==> config.mk <==
export PLATFORM = ihp-sg13g2
export DESIGN_NAME = ram_arbiter
export DESIGN_NICKNAME = d
export VERILOG_FILES = /design/src/rtl/ram_arbiter.sv
export SDC_FILE = /design/constraint.sdc
export NUM_CORES = 1
export LEC_CHECK = 0
export ABC_AREA = 1
export BUFFER_PORTS_ARGS = -buffer_cell sg13g2_buf_2
export CAP_MARGIN = 0
export CORE_ASPECT_RATIO = 1.75
export CORE_MARGIN = 20
export CORE_UTILIZATION = 45
export CTS_CLUSTER_SIZE = 6
export DETAILED_ROUTE_END_ITERATION = 7
export HOLD_SLACK_MARGIN = 0.1
export PLACE_DENSITY_LB_ADDON = 0.05
export RECOVER_POWER = 50
export SLEW_MARGIN = 10
export SYNTH_ARGS = -nofsm -noshare
export SYNTH_HDL_FRONTEND = slang
export SYNTH_SLANG_ARGS = --single-unit
==> constraint.sdc <==
create_clock -name clk -period 1.63 [get_ports clk]
set_input_delay 0.2445 -clock clk [delete_from_list [all_inputs] [get_ports clk]]
set_output_delay 0.2445 -clock clk [all_outputs]
set_load 0.01 [all_outputs]
==> src/rtl/ram_arbiter.sv <==
// -----------------------------------------------------------------------------
// ram_arbiter
//
// Shares one board RAM (registered address, one-cycle read latency) between the
// software host port and the hardware move engine.
//
// Arbitration: a lone requester is granted in the same cycle. When both ports
// request, the port that lost the previous contested cycle wins (round-robin).
// The engine can take back-to-back ownership with eng_lock. The burst is capped
// at MAX_LOCK grants. After that the host gets one guaranteed grant (COOLDOWN)
// before the engine can lock again.
//
// Ports
//   clk, reset                    single clock, synchronous active-high reset
//   host_* / eng_*                req, wr, addr, wdata per requester
//   eng_lock                      engine asks to keep ownership
//   host_grant / eng_grant        combinational accept strobes
//   host_rvalid / eng_rvalid      read data valid, one cycle after a read grant
//   host_rdata / eng_rdata        read data (holds between reads)
//   ram_rdaddress / ram_wraddress RAM addresses (hold when idle)
//   ram_data, ram_wren            RAM write data / enable
//   ram_q                         RAM read data
//   conflict_count                saturating count of contested cycles
// -----------------------------------------------------------------------------
module ram_arbiter #(
    parameter int DATA_WIDTH = 32,
    parameter int ADDR_WIDTH = 14,
    parameter int MAX_LOCK   = 16
) (
    input  logic                  clk,
    input  logic                  reset,
    input  logic                  host_req,
    input  logic                  host_wr,
    input  logic [ADDR_WIDTH-1:0] host_addr,
    input  logic [DATA_WIDTH-1:0] host_wdata,
    input  logic                  eng_req,
    input  logic                  eng_wr,
    input  logic [ADDR_WIDTH-1:0] eng_addr,
    input  logic [DATA_WIDTH-1:0] eng_wdata,
    input  logic                  eng_lock,
    output logic                  host_grant,
    output logic                  eng_grant,
    output logic                  host_rvalid,
    output logic                  eng_rvalid,
    output logic [DATA_WIDTH-1:0] host_rdata,
    output logic [DATA_WIDTH-1:0] eng_rdata,
    output logic [ADDR_WIDTH-1:0] ram_rdaddress,
    output logic [ADDR_WIDTH-1:0] ram_wraddress,
    output logic [DATA_WIDTH-1:0] ram_data,
    output logic                  ram_wren,
    input  logic [DATA_WIDTH-1:0] ram_q,
    output logic [15:0]           conflict_count
);

    typedef enum logic [1:0] {
        ST_IDLE,
        ST_LOCKED,
        ST_COOLDOWN
    } state_t;

    localparam int CW = $clog2(MAX_LOCK + 1);

    state_t          state_q, state_d;
    logic [CW-1:0]   lock_cnt_q, lock_cnt_d;
    logic            rr_host_q, rr_host_d;   // 1: host wins next contested cycle
    logic            host_gnt, eng_gnt;
    logic            contested;

    assign contested = host_req & eng_req;

    // -------------------------------------------------------------------------
    // Arbitration FSM: next state and grants
    // -------------------------------------------------------------------------
    always_comb begin
        // NOTE: every output of this block gets a default first, so no path
        // leaves a variable unassigned and no latch is inferred.
        host_gnt   = 1'b0;
        eng_gnt    = 1'b0;
        state_d    = state_q;
        lock_cnt_d = lock_cnt_q;
        rr_host_d  = rr_host_q;

        case (state_q)
            ST_IDLE: begin
                if (contested) begin
                    host_gnt = rr_host_q;
                    eng_gnt  = ~rr_host_q;
                end else begin
                    host_gnt = host_req;
                    eng_gnt  = eng_req;
                end
            end
            ST_LOCKED: begin
                if (eng_req) eng_gnt  = 1'b1;
                else         host_gnt = host_req;
                if (!eng_req || !eng_lock) begin
                    state_d    = ST_IDLE;
                    lock_cnt_d = '0;
                end else begin
                    lock_cnt_d = lock_cnt_q + 1'b1;
                    if (lock_cnt_d >= CW'(MAX_LOCK)) begin
                        state_d    = ST_COOLDOWN;
                        lock_cnt_d = '0;
                    end
                end
            end
            ST_COOLDOWN: begin
                // Host is owed one grant; with no host request the engine may go.
                if (host_req) host_gnt = 1'b1;
                else          eng_gnt  = eng_req;
                state_d    = ST_IDLE;
                lock_cnt_d = '0;
            end
            default: begin
                state_d    = ST_IDLE;
                lock_cnt_d = '0;
            end
        endcase

        // A locked engine grant from outside LOCKED starts a new burst; that
        // grant is the first of the MAX_LOCK.
        if (state_q != ST_LOCKED && eng_gnt && eng_lock) begin
            lock_cnt_d = CW'(1);
            state_d    = (MAX_LOCK <= 1) ? ST_COOLDOWN : ST_LOCKED;
        end

        // The loser of a contested cycle wins the next one.
        if (contested) rr_host_d = eng_gnt;

        if (reset) begin
            host_gnt = 1'b0;
            eng_gnt  = 1'b0;
        end
    end

    // NOTE: sequential state uses non-blocking assignments only, so every
    // register samples the values from before the clock edge.
    always_ff @(posedge clk) begin
        if (reset) begin
            state_q    <= ST_IDLE;
            lock_cnt_q <= '0;
            rr_host_q  <= 1'b1;
        end else begin
            state_q    <= state_d;
            lock_cnt_q <= lock_cnt_d;
            rr_host_q  <= rr_host_d;
        end
    end

    assign host_grant = host_gnt;
    assign eng_grant  = eng_gnt;

    // -------------------------------------------------------------------------
    // RAM-side datapath
    // -------------------------------------------------------------------------
    logic                  gnt_any, sel_wr, rd_gnt, wr_gnt;
    logic [ADDR_WIDTH-1:0] sel_addr;
    logic [DATA_WIDTH-1:0] sel_wdata;
    logic [ADDR_WIDTH-1:0] rdaddr_q, wraddr_q;
    logic [DATA_WIDTH-1:0] wdata_q;

    assign gnt_any   = host_gnt | eng_gnt;
    assign sel_wr    = host_gnt ? host_wr    : eng_wr;
    assign sel_addr  = host_gnt ? host_addr  : eng_addr;
    assign sel_wdata = host_gnt ? host_wdata : eng_wdata;
    assign rd_gnt    = gnt_any & ~sel_wr;
    assign wr_gnt    = gnt_any &  sel_wr;

    // Addresses and write data hold their last granted values between accesses.
    assign ram_rdaddress = rd_gnt ? sel_addr  : rdaddr_q;
    assign ram_wraddress = wr_gnt ? sel_addr  : wraddr_q;
    assign ram_data      = wr_gnt ? sel_wdata : wdata_q;
    assign ram_wren      = wr_gnt;

    always_ff @(posedge clk) begin
        if (reset) begin
            rdaddr_q <= '0;
            wraddr_q <= '0;
            wdata_q  <= '0;
        end else begin
            rdaddr_q <= ram_rdaddress;
            wraddr_q <= ram_wraddress;
            wdata_q  <= ram_data;
        end
    end

    // -------------------------------------------------------------------------
    // Read return: rvalid registered from the read grant; rdata passes ram_q
    // through in the valid cycle and holds the captured word otherwise.
    // -------------------------------------------------------------------------
    logic                  host_rvalid_q, eng_rvalid_q;
    logic [DATA_WIDTH-1:0] host_rdata_q, eng_rdata_q;

    assign host_rvalid = host_rvalid_q & ~reset;
    assign eng_rvalid  = eng_rvalid_q  & ~reset;
    assign host_rdata  = host_rvalid ? ram_q : host_rdata_q;
    assign eng_rdata   = eng_rvalid  ? ram_q : eng_rdata_q;

    always_ff @(posedge clk) begin
        if (reset) begin
            host_rvalid_q <= 1'b0;
            eng_rvalid_q  <= 1'b0;
            host_rdata_q  <= '0;
            eng_rdata_q   <= '0;
        end else begin
            host_rvalid_q <= host_gnt & ~host_wr;
            eng_rvalid_q  <= eng_gnt  & ~eng_wr;
            host_rdata_q  <= host_rdata;
            eng_rdata_q   <= eng_rdata;
        end
    end

    // -------------------------------------------------------------------------
    // Contested-cycle counter, saturating
    // -------------------------------------------------------------------------
    logic [15:0] conflict_q;

    always_ff @(posedge clk) begin
        if (reset) begin
            conflict_q <= '0;
        end else if (contested && conflict_q != 16'hFFFF) begin
            conflict_q <= conflict_q + 16'd1;
        end
    end

    assign conflict_count = conflict_q;

endmodule

# Word level (Yosys, flattened, before mapping)
# Cells that the tools add are included.
# W data, S select, Z words.
[op_classes] add_sub_neg=2 mul=0 div=0 n_lt_le_gt_ge=1 n_eq_ne=7 n_shift=0 mux=26 bitwise=14 reduce_logical=10
[op_table] op="$mux W32" count=4
[op_table] op="$mux W14" count=3
[op_table] op="$add A16 B1 Y16 const B" count=1
[op_table] op="$ne A16 B16 Y1 const B" count=1
[op_table] op="$mux W1" count=11
[op_table] op="$mux W5" count=2
[op_table] op="$pmux W5 S2" count=1
[op_table] op="$and A1 B1 Y1" count=7
[op_table] op="$not A1 Y1" count=6
[op_table] op="$pmux W1 S3" count=2
[op_table] op="$add A5 B1 Y5 const B" count=1
[op_table] op="$ge A5 B5 Y1 const B" count=1
[op_table] op="$mux W2" count=2
[op_table] op="$ne A4 B4 Y1 const B" count=1
[op_table] op="$pmux W2 S2" count=1
[op_table] op="$reduce_and A2 Y1" count=2
[op_table] op="$logic_and A1 B1 Y1" count=3
[op_table] op="$ne A3 B3 Y1 const B" count=1
[op_table] op="$eq A2 B1 Y1 const B" count=1
[op_table] op="$eq A2 B2 Y1 const B" count=1
[op_table] op="$logic_not A1 Y1" count=2
[op_table] op="$logic_not A2 Y1" count=1
[op_table] op="$ne A2 B1 Y1 const B" count=1
[op_table] op="$ne A2 B2 Y1 const B" count=1
[op_table] op="other kinds (3)" count=3
[totals] regBits=150 latchBits=0 ram_bits=0 rom_bits=0 out_inout_bits=145 elab_cells=73 mem_count=0

# Logic depth before layout (Yosys ltp)
# Gate-level depths: netlist of run 1.
[depth] depth_word=8 depth_mapped=14 ltp_nobuf=11

# Worst setup path after synthesis of run 1
# OpenSTA, ideal clock, no wires.
[synth_path] path_kind="reg-to-reg" start="reg conflict_q[0] (netlist: conflict_count[0])" end="reg conflict_q[9] (netlist: conflict_count[9])" setup_ps=118 arrival_time_ps=1353 required_ps=1512 slack_ps=158 stages_incl_launch_ff=13 path_buffers=2 period_less_slack_ps=1472 path_cell_list="dfrbpq_1 -> nand2_2 -> nor3_2 -> nand4_1 -> nor3_2 -> nand3_1 -> nor3_2 -> nand3_1 -> buf_4 -> buf_8 -> nand3_1 -> nand2_2 -> nor2_2"
[synth_between] elab_chain_cells=2 elab_cells_between_ends=3 cone_classes="1 x add/sub; 1 x eq/ne; 1 x reduce/logical"
[synth_lines] element="start: declaration" line_no="216" text="logic [15:0] conflict_q;"
[synth_lines] element="start signal: assignment" line_no="222" text="conflict_q <= conflict_q + 16'd1;"
[synth_lines] element="parallel branches: the longest is 2 deep, another holds $add A16 B1 Y16"
# Parallel ways; which one is timed is not known.
# A chain may end at the register's enable or synchronous reset.

# Final worst setup path of run 1
[layout_path] start="reg state_q[1]" end="out ram_data[23]"
[layout_between] elab_chain_cells=6 elab_cells_between_ends=12 cone_classes="2 x eq/ne; 7 x mux; 2 x bitwise; 1 x reduce/logical"
[layout_lines] element="start: declaration" line_no="63" text="state_t state_q, state_d;"
[layout_lines] element="start signal: assignment" line_no="144" text="state_q <= state_d;"
[layout_lines] element="$eq A2 B2 Y1 (tied with other cells)" line_no="83" text="case (state_q)"
[layout_lines] element="$pmux W1 S3" line_no="83"
[layout_lines] element="$mux W1" line_no="130" text="if (reset) begin"
[layout_lines] element="$or A1 B1 Y1 / $mux W1 (equally long branches)" line_no="162, 163"
[layout_lines] element="$and A1 B1 Y1" line_no="167" text="assign wr_gnt = gnt_any & sel_wr;"
[layout_lines] element="$mux W32 *" line_no="172" text="assign ram_data = wr_gnt ? sel_wdata : wdata_q;"
[layout_lines] element="end: declaration" line_no="49" text="output logic [DATA_WIDTH-1:0] ram_data,"
# Mark *: on every way between the ends. The rest lies on a longest branch, timed or not.

==> results of run 1 <==
[sequential cells by signal, indices dropped and copies added (netlist names)]
name	flops
conflict_count	16
rr_host_q	1
host_rvalid_q	1
eng_rvalid_q	1
eng_rdata_q	32
rdaddr_q	14
wraddr_q	14
wdata_q	32
lock_cnt_q	4
state_q	2
host_rdata_q	32
[logic make-up after synthesis]
logic type	count (synthesis)	synth area share (%)
buf+inv	139	6.691
other cells	1	0.05331
flops	149	53.62
compound gates	165	11.14
mux	32	4.265
xor+xnor	5	0.5331
simple gates	415	23.70
[metrics by stage]
stage / hold slack (ns) / instance area (sq um) / worst slack [ns] / setup TNS [ns]
2_1_floorplan: 0.2709 / 14690 / 0.1582 / 0
3_3_place_gp: 0.2833 / 18280 / -0.05498 / -0.9212
3_5_place_dp: 0.2924 / 18280 / -0.09103 / -2.253
4_1_cts: 0.1736 / 21090 / -0.2615 / -15.00
5_1_grt: 0.1790 / 22020 / -0.4511 / -25.34
6_report: 0.1761 / 22020 / -0.3124 / -15.56
[cell usage in the layout (no fill, tap or decap), drive strengths merged]
cell,n
buf,566
nand2,230
tiehi,149
dfrbpq,149
a21oi,116
nor2,105
inv,97
o21ai,48
nand2b,47
dlygate4sd3,35
mux2,32
nand3,16
nor3,7
xnor2,5
and2,3
nor2b,3
nand4,2
nor4,2
a21o,1
[area by class of cell]
type	count	share of cell area (%)
sequential	149	33.18
timing repair buffer	552	26.87
multi-input combinational	617	25.68
clock buffer	49	6.831
tie	149	4.911
inverter	86	2.258
clock inverter	11	0.2719
[tightest hold or removal path: stages]
cell	delay, ns
buf_2	0.06
buf_1	0.14
a21oi_1	0.05
[cell usage after synthesis, drive strengths merged]
master  instances
dfrbpq        149
nand4           2
xnor2           5
nand3          16
nor4            2
nor2          105
nand2b         47
a21oi         116
nor2b           3
tiehi           1
mux2           32
o21ai          48
buf            53
inv            86
nand2         230
a21o            1
and2            3
nor3            7
[report_power, final]
group | switching, mW | internal (mW)
Sequential | 0.0335 | 5.15
Combinational | 0.665 | 0.756
Clock | 1.29 | 2.93
[timing repair]
action,CTS,global route
resized for setup,49,104
hold buffers,35,0
pin swaps,31,33
hold endpoints to repair,66,0
setup endpoints to repair,62,80
setup buffers,62,41
[worst paths after layout]
check                                     end  slack (ns)  cells past startpoint
setup / recovery                 ram_data[23]       -0.31                     16
hold / removal    host_rdata_q[19]$_SDFF_PP0_        0.18                      3
setup reg to reg     host_rvalid_q$_SDFF_PP0_       -0.26                     23
hold reg to reg    lock_cnt_q[1]$_SDFFE_PP0N_        0.30                      2
[routing by layer]
| metal | vias to the layer above | wire [microns] | GRT usage (%) |
|---|---|---|---|
| Metal2 | 3382 | 18180 | 23.19 |
| Metal4 | 0 | 283 | 0 |
| Metal1 | 4247 | - | - |
| Metal5 | - | 0 | 0 |
| Metal3 | 49 | 16190 | 16.53 |
==> flow_metrics.py, run 1 <==
metrics = {
    "worst_setup_path": {
        "cp_top_family": "simple AND/OR/NAND/NOR gates",
        "critPathMaxStageDelay_ns": 0.20,
        "worstPathRequired_ns": 1.39,
        "critPathLaunchType": "flip-flop",
        "cp-end-kind": "primary output",
        "path_cells": "inv_4 > nand2_2 > nand3_1 > nand2_2 > nand2_2 > nor2_2 > a21oi_2 > nand2_2 > buf_8 > buf_16 > buf_16 > nand2b_1 > o21ai_1 > buf_1 > inv_1 > buf_2",
        "path_common_cell": "nand2_2",
        "critPathArrivalTime_ns": 1.70,
        "crit_fanout": 8,
        "crit_slowest_cell": "dfrbpq_2",
        "r2r_start": "state_q[1]$_SDFFE_PP0P_",
        "crit_type": "flip-flop to primary output",
        "path_buf_inv": 7,
        "crit_start": "state_q[1]$_SDFFE_PP0P_",
    },
    "synth": {
        "ys_seq_elements": 149,
        "yosys-top-cells-area": "dfrbpq_1 (54%), nand2_1 (12%), a21oi_1 (7.5%)",
        "synth_cells": 906,
        "synth_top_area_share_pct": 53.62,
        "syn_avg_cell_area_sq_um": 15.03,
        "yosysSeqAreaShare_pct": 53.62,
        "yosysUniqueCellTypes": 25,
        "yosysWarnings": 1,
        "synth_area_leader_cell": "dfrbpq_1",
        "netlist_area_sq_um": 13610,
    },
    "clock_tree": {
        "cts.reportedPaths.clkPinSlew_ns": 0.03,
        "cts_max_level": 5,
        "clk_latency_ns": 0.36,
        "ctsLongestPathBuffers": 3,
        "cts_sinks": 149,
        "cts_root_buf": "buf_8",
        "cts_made_buffers": 49,
        "cts_tree": "done",
    },
    "global_route": {
        "antenna_found_initial": 0,
        "grt_use_total_pct": 9.782,
        "first_global_vias": 7875,
        "grt-ovfl-total": 0,
        "grt_pass1_wl_microns": 51480,
        "grt_max_degree": 17,
    },
    "finish": {
        "multi_input_area_sq_um": 5654,
        "utilization_pct": 74.09,
        "nFillCells": 1377,
        "final_cells": 1613,
        "drive_gt1_share_pct": 29.26,
        "area_growth_pct": 61.75,
        "seqCellArea_sq_um": 7307,
        "antennaDiodeCount": 0,
        "nets": 1735,
    },
    "placed_design": {
        "gp_congestion": 0.6242,
        "dp_cells": 1443,
        "dp_hpwl_microns": 26490,
        "io_buffers": 275,
    },
    "floorplan": {
        "start_util_pct": 45.81,
        "die_y_microns": 270.1,
        "tap_cells": 0,
        "boundaryPins": 276,
        "die_area_sq_um": 46320,
        "rows": 60,
        "coreArea_sq_um": 29720,
        "die_w_microns": 171.5,
    },
    "outcome": {
        "failed_checks": "fanout limit, setup timing",
        "status": "finished, violations left",
    },
    "timing": {
        "finalSetupViolCount": 63,
        "drv_fanout": 1,
        "drv_slew": 0,
        "relSlewSlack_pct": 91.17,
        "timing.fmax_mhz": 514.8,
        "finClkSkew_ns": 0.008831,
        "rsz0062_at_grt": "true",
        "fin_ws_ns": -0.3124,
        "final_hold_viol_count": 0,
        "timing.final.crit_share_pct": 119.2,
        "period_needed_ns": 1.942,
        "tightest_slew_ns": 0.2214,
    },
    "hold_path": {
        "holdCritPathClass": "primary input to flip-flop",
        "min_from": "reset",
    },
    "drt": {
        "drt-pass1-iter-count": 4,
        "drt_iter0_drc": 266,
        "drtAntennaViolNets": 0,
        "vias": 7678,
        "drc": 0,
        "drt-wirelength-per-cell_microns": 21.48,
        "routed_wl_microns": 34660,
        "via_per_inst": 4.760,
    },
    "power": {
        "p_total_mw": 10.82,
        "p_leak_nw": 662.7,
        "ir_worst_vdd_v": 0.01058,
        "power_density_nw_per_um2": 491.6,
    },
    "job": {
        "cap_violations": 0,
    },
}
Note: power is estimated with default switching activity, not from simulation.
==> inputs of run 2 (changes only) <==
--- a/config.mk
+++ b/config.mk
@@ -13,6 +13,7 @@
 export CORE_UTILIZATION = 45
 export CTS_CLUSTER_SIZE = 6
 export DETAILED_ROUTE_END_ITERATION = 7
+export GPL_TIMING_DRIVEN = 0
 export HOLD_SLACK_MARGIN = 0.1
 export PLACE_DENSITY_LB_ADDON = 0.05
 export RECOVER_POWER = 50
==> constraint.sdc (replaced) <==
create_clock -name clk -period 2.43 [get_ports clk]
set_input_delay 0.3645 -clock clk [delete_from_list [all_inputs] [get_ports clk]]
set_output_delay 0.3645 -clock clk [all_outputs]
set_load 0.01 [all_outputs]
==> flow_metrics.py, run 2 (synthesis results as in run 1) <==
metrics = {
    "floorplan": {
        "tap_cells": 0,
        "die_area_sq_um": 46320,
        "die_y_microns": 270.1,
        "start_util_pct": 45.81,
        "coreArea_sq_um": 29720,
        "boundaryPins": 276,
        "die_w_microns": 171.5,
        "rows": 60,
    },
    "placed_design": {
        "io_buffers": 274,
        "pre_cts_ws_ns": -0.2813,
        "postPlaceCellArea_sq_um": 17530,
        "gp_congestion": 0.6081,
        "dp_hpwl_microns": 28340,
        "dp_cells": 1377,
    },
    "global_route": {
        "grt_max_degree": 17,
        "grt-ovfl-total": 0,
        "first_global_vias": 7309,
        "grt_pass1_wl_microns": 50670,
        "grt_use_total_pct": 9.945,
        "antenna_found_initial": 0,
    },
    "worst_setup_path": {
        "path_buf_inv": 9,
        "critPathArrivalTime_ns": 1.90,
        "crit_fanout": 8,
        "critPathLaunchType": "flip-flop",
        "worstPathRequired_ns": 2.07,
        "path_cells": "inv_1 > nand2_1 > nand3_1 > nand2_1 > nand2_1 > buf_4 > buf_8 > nor2_2 > a21oi_2 > nand2b_1 > buf_2 > buf_4 > buf_4 > buf_8 > nor2_1 > a21oi_2 > inv_1 > buf_2",
        "crit_type": "flip-flop to primary output",
        "cp_top_family": "buffers and inverters",
        "critPathMaxStageDelay_ns": 0.19,
        "cp-end-kind": "primary output",
        "crit_slowest_cell": "dfrbpq_1",
    },
    "power": {
        "power_switching_mw": 1.288,
        "switching_share_pct": 18.38,
        "power.internal_mw": 5.719,
        "power_density_nw_per_um2": 363.4,
        "p_seq_share_pct": 49.6,
        "p_leak_nw": 753.6,
        "p_clk_share_pct": 40.6,
        "ir_worst_vdd_v": 0.007256,
        "pwr-share-comb_pct": 9.8,
    },
    "timing": {
        "timing.fmax_mhz": 441.6,
        "timing.final.crit_share_pct": 93.20,
        "tightest_slew_ns": 0.2415,
        "relSlewSlack_pct": 90.37,
        "fin_ws_ns": 0.1654,
        "period_needed_ns": 2.265,
        "final_hold_viol_count": 0,
        "drv_slew": 0,
        "finalSetupViolCount": 0,
        "finClkSkew_ns": 0.006110,
        "drv_fanout": 1,
    },
    "clock_tree": {
        "ctsHoldBuffers": 0,
        "cts_sinks": 149,
        "cts.reportedPaths.clkPinSlew_ns": 0.02,
        "ctsLongestPathBuffers": 3,
        "cts_made_buffers": 49,
        "clk_latency_ns": 0.36,
        "cts_root_buf": "buf_8",
        "cts_max_level": 5,
        "cts_tree": "done",
    },
    "finish": {
        "antennaDiodeCount": 0,
        "reg.largest.list": "eng_rdata_q (32), host_rdata_q (32), wdata_q (32)",
        "area_growth_pct": 41.65,
        "final_cells": 1442,
        "utilization_pct": 64.88,
        "finalInstanceArea_sq_um": 19280,
        "mostFrequentLayoutCell": "buf_2",
        "final_cell_mix": "buf_2 (269), nand2_1 (222), dfrbpq_1 (149), tiehi (149), a21oi_1 (108)",
        "nFillCells": 1643,
        "drive_gt1_share_pct": 24.97,
        "nets": 1564,
    },
    "drt": {
        "wl_metal3_microns": 15570,
        "wl_metal4_microns": 364,
        "drt-wirelength-per-cell_microns": 23.87,
        "drc": 0,
        "vias": 7093,
        "drt_iter0_drc": 291,
        "routed_wl_microns": 34420,
        "wl_metal2_microns": 18480,
        "drt-pass1-iter-count": 4,
        "drtAntennaViolNets": 0,
        "via_per_inst": 4.919,
    },
    "job": {
        "cap_violations": 0,
    },
    "hold_path": {
        "holdCritPathClass": "primary input to flip-flop",
    },
    "outcome": {
        "status": "finished, violations left",
        "failed_checks": "fanout limit",
    },
}
[run 2: changes by cell type in the layout (fill, tap and decap cells not counted), moves of 17 or more]
cell,previous run,this run
buf_1,178,94
dlygate4sd3_1,35,0
a21oi_1,83,108
a21oi_2,33,8
buf_2,294,269
buf_16,33,16
buf_8,56,39
nor2_1,85,102
nor2_2,20,3
[run 2: metal layers]
layer	vias to the layer above	part of all wire, %	track usage (%)
Metal1	3901	-	-
Metal2	3139	54	24.74
Metal3	51	45	15.89
Metal4	2	1.1	0
Metal5	-	0.026	0
[run 2: cell type report]
type / count / area [sq um] / area share (%)
Clock buffer: 49 / 1504 / 7.800
Buffer: 53 / 462.7 / 2.399
Timing Repair Buffer: 328 / 2976 / 15.43
Multi-Input combinational cell: 617 / 5430 / 28.16
Sequential cell: 149 / 7299 / 37.85
Tie cell: 149 / 1081 / 5.608
Inverter: 86 / 469.9 / 2.437
Clock inverter: 11 / 59.88 / 0.3105
[run 2: final timing paths]
path	start	end	slack, ns	cells past startpoint
max reg2reg	conflict_count[0]$_SDFFE_PP0P_	conflict_count[9]$_SDFFE_PP0P_	0.56	12
min	eng_wr	eng_rvalid_q$_SDFF_PP0_	0.13	2
min reg2reg	lock_cnt_q[3]$_SDFFE_PP0N_	lock_cnt_q[3]$_SDFFE_PP0N_	0.29	2
max	state_q[1]$_SDFFE_PP0P_	ram_rdaddress[12]	0.17	18
[run 2: power by group through the flow]
stage	clock [mW]	sequential (mW)	combinational [mW]
CTS	2.88	3.47	0.673
detailed placement	0	3.50	0.662
finish	2.85	3.47	0.688
floorplan	0	3.50	0.343
global placement	0	3.50	0.628
global route	3.00	3.48	0.768
[run 2: what timing repair did]
action	CTS	global route
endpoints found under the setup margin	61	54
pin swaps	2	7
setup buffers	1	4
hold endpoints to repair	0	0
gates resized for setup	18	23
[run 2: stage by stage]
| step | hold WS [ns] | power [mW] | setup TNS [ns] |
|---|---|---|---|
| floorplan | 0.2709 | 3.838 | 0 |
| global placement | 0.2808 | 4.127 | 0 |
| detailed placement | 0.2873 | 4.163 | -10.06 |
| CTS | 0.1187 | 7.022 | 0 |
| global route | 0.1045 | 7.244 | -0.02115 |
| finish | 0.1348 | 7.007 | 0 |
==> inputs of run 3 (changes only) <==
--- a/config.mk
+++ b/config.mk
@@ -13,7 +13,7 @@
 export CORE_UTILIZATION = 45
 export CTS_CLUSTER_SIZE = 6
 export DETAILED_ROUTE_END_ITERATION = 7
-export GPL_TIMING_DRIVEN = 0
+export GPL_TIMING_DRIVEN = 1
 export HOLD_SLACK_MARGIN = 0.1
 export PLACE_DENSITY_LB_ADDON = 0.05
 export RECOVER_POWER = 50
==> flow_metrics.py, run 3 (synthesis results as in run 1) <==
metrics = {
    "outcome": {
        "status": "finished, violations left",
        "failed_checks": "fanout limit",
    },
    "drt": {
        "drtAntennaViolNets": 0,
        "drt-wirelength-per-cell_microns": 21.84,
        "wl_metal4_microns": 299,
        "vias": 6853,
        "drt-pass1-iter-count": 4,
        "drc": 0,
        "wl_metal2_microns": 15260,
        "via_per_inst": 4.829,
        "drt_iter0_drc": 230,
        "routed_wl_microns": 30990,
        "wl_metal3_microns": 15430,
    },
    "floorplan": {
        "die_area_sq_um": 46320,
        "boundaryPins": 276,
        "die_w_microns": 171.5,
        "start_util_pct": 45.81,
        "tap_cells": 0,
        "coreArea_sq_um": 29720,
        "rows": 60,
        "die_y_microns": 270.1,
    },
    "timing": {
        "relSlewSlack_pct": 90.88,
        "final_hold_viol_count": 0,
        "drv_fanout": 1,
        "timing.final.crit_share_pct": 92.07,
        "fin_ws_ns": 0.1926,
        "finalSetupViolCount": 0,
        "tightest_slew_ns": 0.2287,
        "finClkSkew_ns": 0.007077,
        "timing.fmax_mhz": 447.0,
        "rsz0062_at_grt": "false",
        "whs_ns": 0.1377,
        "period_needed_ns": 2.237,
        "setup_tns_ns": 0,
        "drv_slew": 0,
    },
    "global_route": {
        "grt_use_total_pct": 8.970,
        "grt_pass1_wl_microns": 46890,
        "grt_max_degree": 17,
        "first_global_vias": 7232,
        "antenna_found_initial": 0,
        "grt-ovfl-total": 0,
    },
    "worst_setup_path": {
        "crit_type": "flip-flop to primary output",
        "critPathLaunchType": "flip-flop",
        "path_cells": "inv_1 > nand2_1 > nand3_1 > nand2_1 > nand2_2 > buf_1 > buf_1 > mux2_1 > o21ai_1 > inv_1 > buf_2",
        "cp-end-kind": "primary output",
        "worstPathRequired_ns": 2.07,
        "r2r_slack_ns": 0.51,
        "reg2regPathDepth": 11,
        "critPathArrivalTime_ns": 1.87,
        "r2r_start": "conflict_count[0]$_SDFFE_PP0P_",
        "timing.rr.end": "conflict_count[7]$_SDFFE_PP0P_",
        "crit_fanout": 8,
        "critPathMaxStageDelay_ns": 0.24,
        "crit_slowest_cell": "buf_1",
    },
    "power": {
        "ir_worst_vdd_v": 0.008152,
        "p_total_mw": 6.934,
        "p_leak_nw": 773.3,
        "power_density_nw_per_um2": 366.9,
    },
    "finish": {
        "mostFrequentLayoutCell": "buf_2",
        "reg.largest.list": "eng_rdata_q (32), host_rdata_q (32), wdata_q (32)",
        "antennaDiodeCount": 0,
        "final_cell_mix": "buf_2 (262), nand2_1 (222), dfrbpq_1 (149), tiehi (149), a21oi_1 (113)",
        "nets": 1541,
        "area_growth_pct": 38.84,
        "drive_gt1_share_pct": 23.26,
        "utilization_pct": 63.60,
    },
    "placed_design": {
        "gp_congestion": 0.6138,
        "pre_cts_ws_ns": 0.1751,
        "dp_hpwl_microns": 25240,
        "io_buffers": 275,
    },
    "clock_tree": {
        "cts_root_buf": "buf_8",
        "cts_sinks": 149,
        "cts_max_level": 5,
        "ctsHoldBuffers": 0,
        "cts_tree": "done",
        "cts.reportedPaths.clkPinSlew_ns": 0.02,
        "cts_made_buffers": 49,
        "ctsLongestPathBuffers": 3,
        "clk_latency_ns": 0.37,
    },
    "hold_path": {
        "min_to": "eng_rvalid_q$_SDFF_PP0_",
        "worstHoldPathCells": 2,
        "min_from": "eng_wr",
        "holdCritPathClass": "primary input to flip-flop",
    },
    "job": {
        "cap_violations": 0,
    },
}
[run 3: per-layer routing]
metal | part of all wire, % | vias to the layer above | global-route usage, %
Metal5 | 0 | - | 0
Metal4 | 0.96 | 0 | 0
Metal3 | 50 | 65 | 15.88
Metal2 | 49 | 2946 | 20.35
Metal1 | - | 3842 | -
[run 3: layout make-up]
class | count | area [sq um]
inverters | 86 | 468.1
flip-flops and latches | 149 | 7299
multi-input cells | 617 | 5400
clock inverters | 11 | 59.88
tie cells | 149 | 1081
clock buffers | 49 | 1504
repair buffers | 358 | 3088
fillers | 1677 | 10820
[run 3: power by group]
group	switching (mW)	internal, mW
clock network	0.864	1.96
logic	0.357	0.273
registers	0.0203	3.45
[run 3: worst max path at each step]
stage,endpoint,startpoint,cells after the start,slack [ns]
detailed placement,ram_data[24],eng_req,16,0.18
global placement,ram_data[19],eng_req,16,0.26
finish,ram_data[8],state_q[1]$_SDFFE_PP0P_,11,0.19
floorplan,ram_data[28],host_req,14,0.73
global route,ram_rdaddress[4],state_q[1]$_SDFFE_PP0P_,12,0.02
CTS,ram_data[24],state_q[0]$_SDFFE_PP0P_,14,0.06
[run 3: critical path: cells and delay by family (launching register included)]
kind            cells  cell delay, ns
buf+inv             5            0.67
simple gates        4            0.31
mux                 1            0.22
flops               1            0.19
compound gates      1            0.11
[run 3: what timing repair did]
item	CTS	global route
endpoints found under the setup margin	4	35
setup buffers	0	2
pin swaps	0	1
gates resized for setup	1	5
[run 3: stage by stage]
| stage | instance area (sq um) | cells |
|---|---|---|
| 5_1_grt | 18900 | 1419 |
| 2_1_floorplan | 14690 | 1054 |
| 3_5_place_dp | 17340 | 1357 |
| 6_report | 18900 | 1419 |
| 3_3_place_gp | 17340 | 1357 |
| 4_1_cts | 18910 | 1417 |
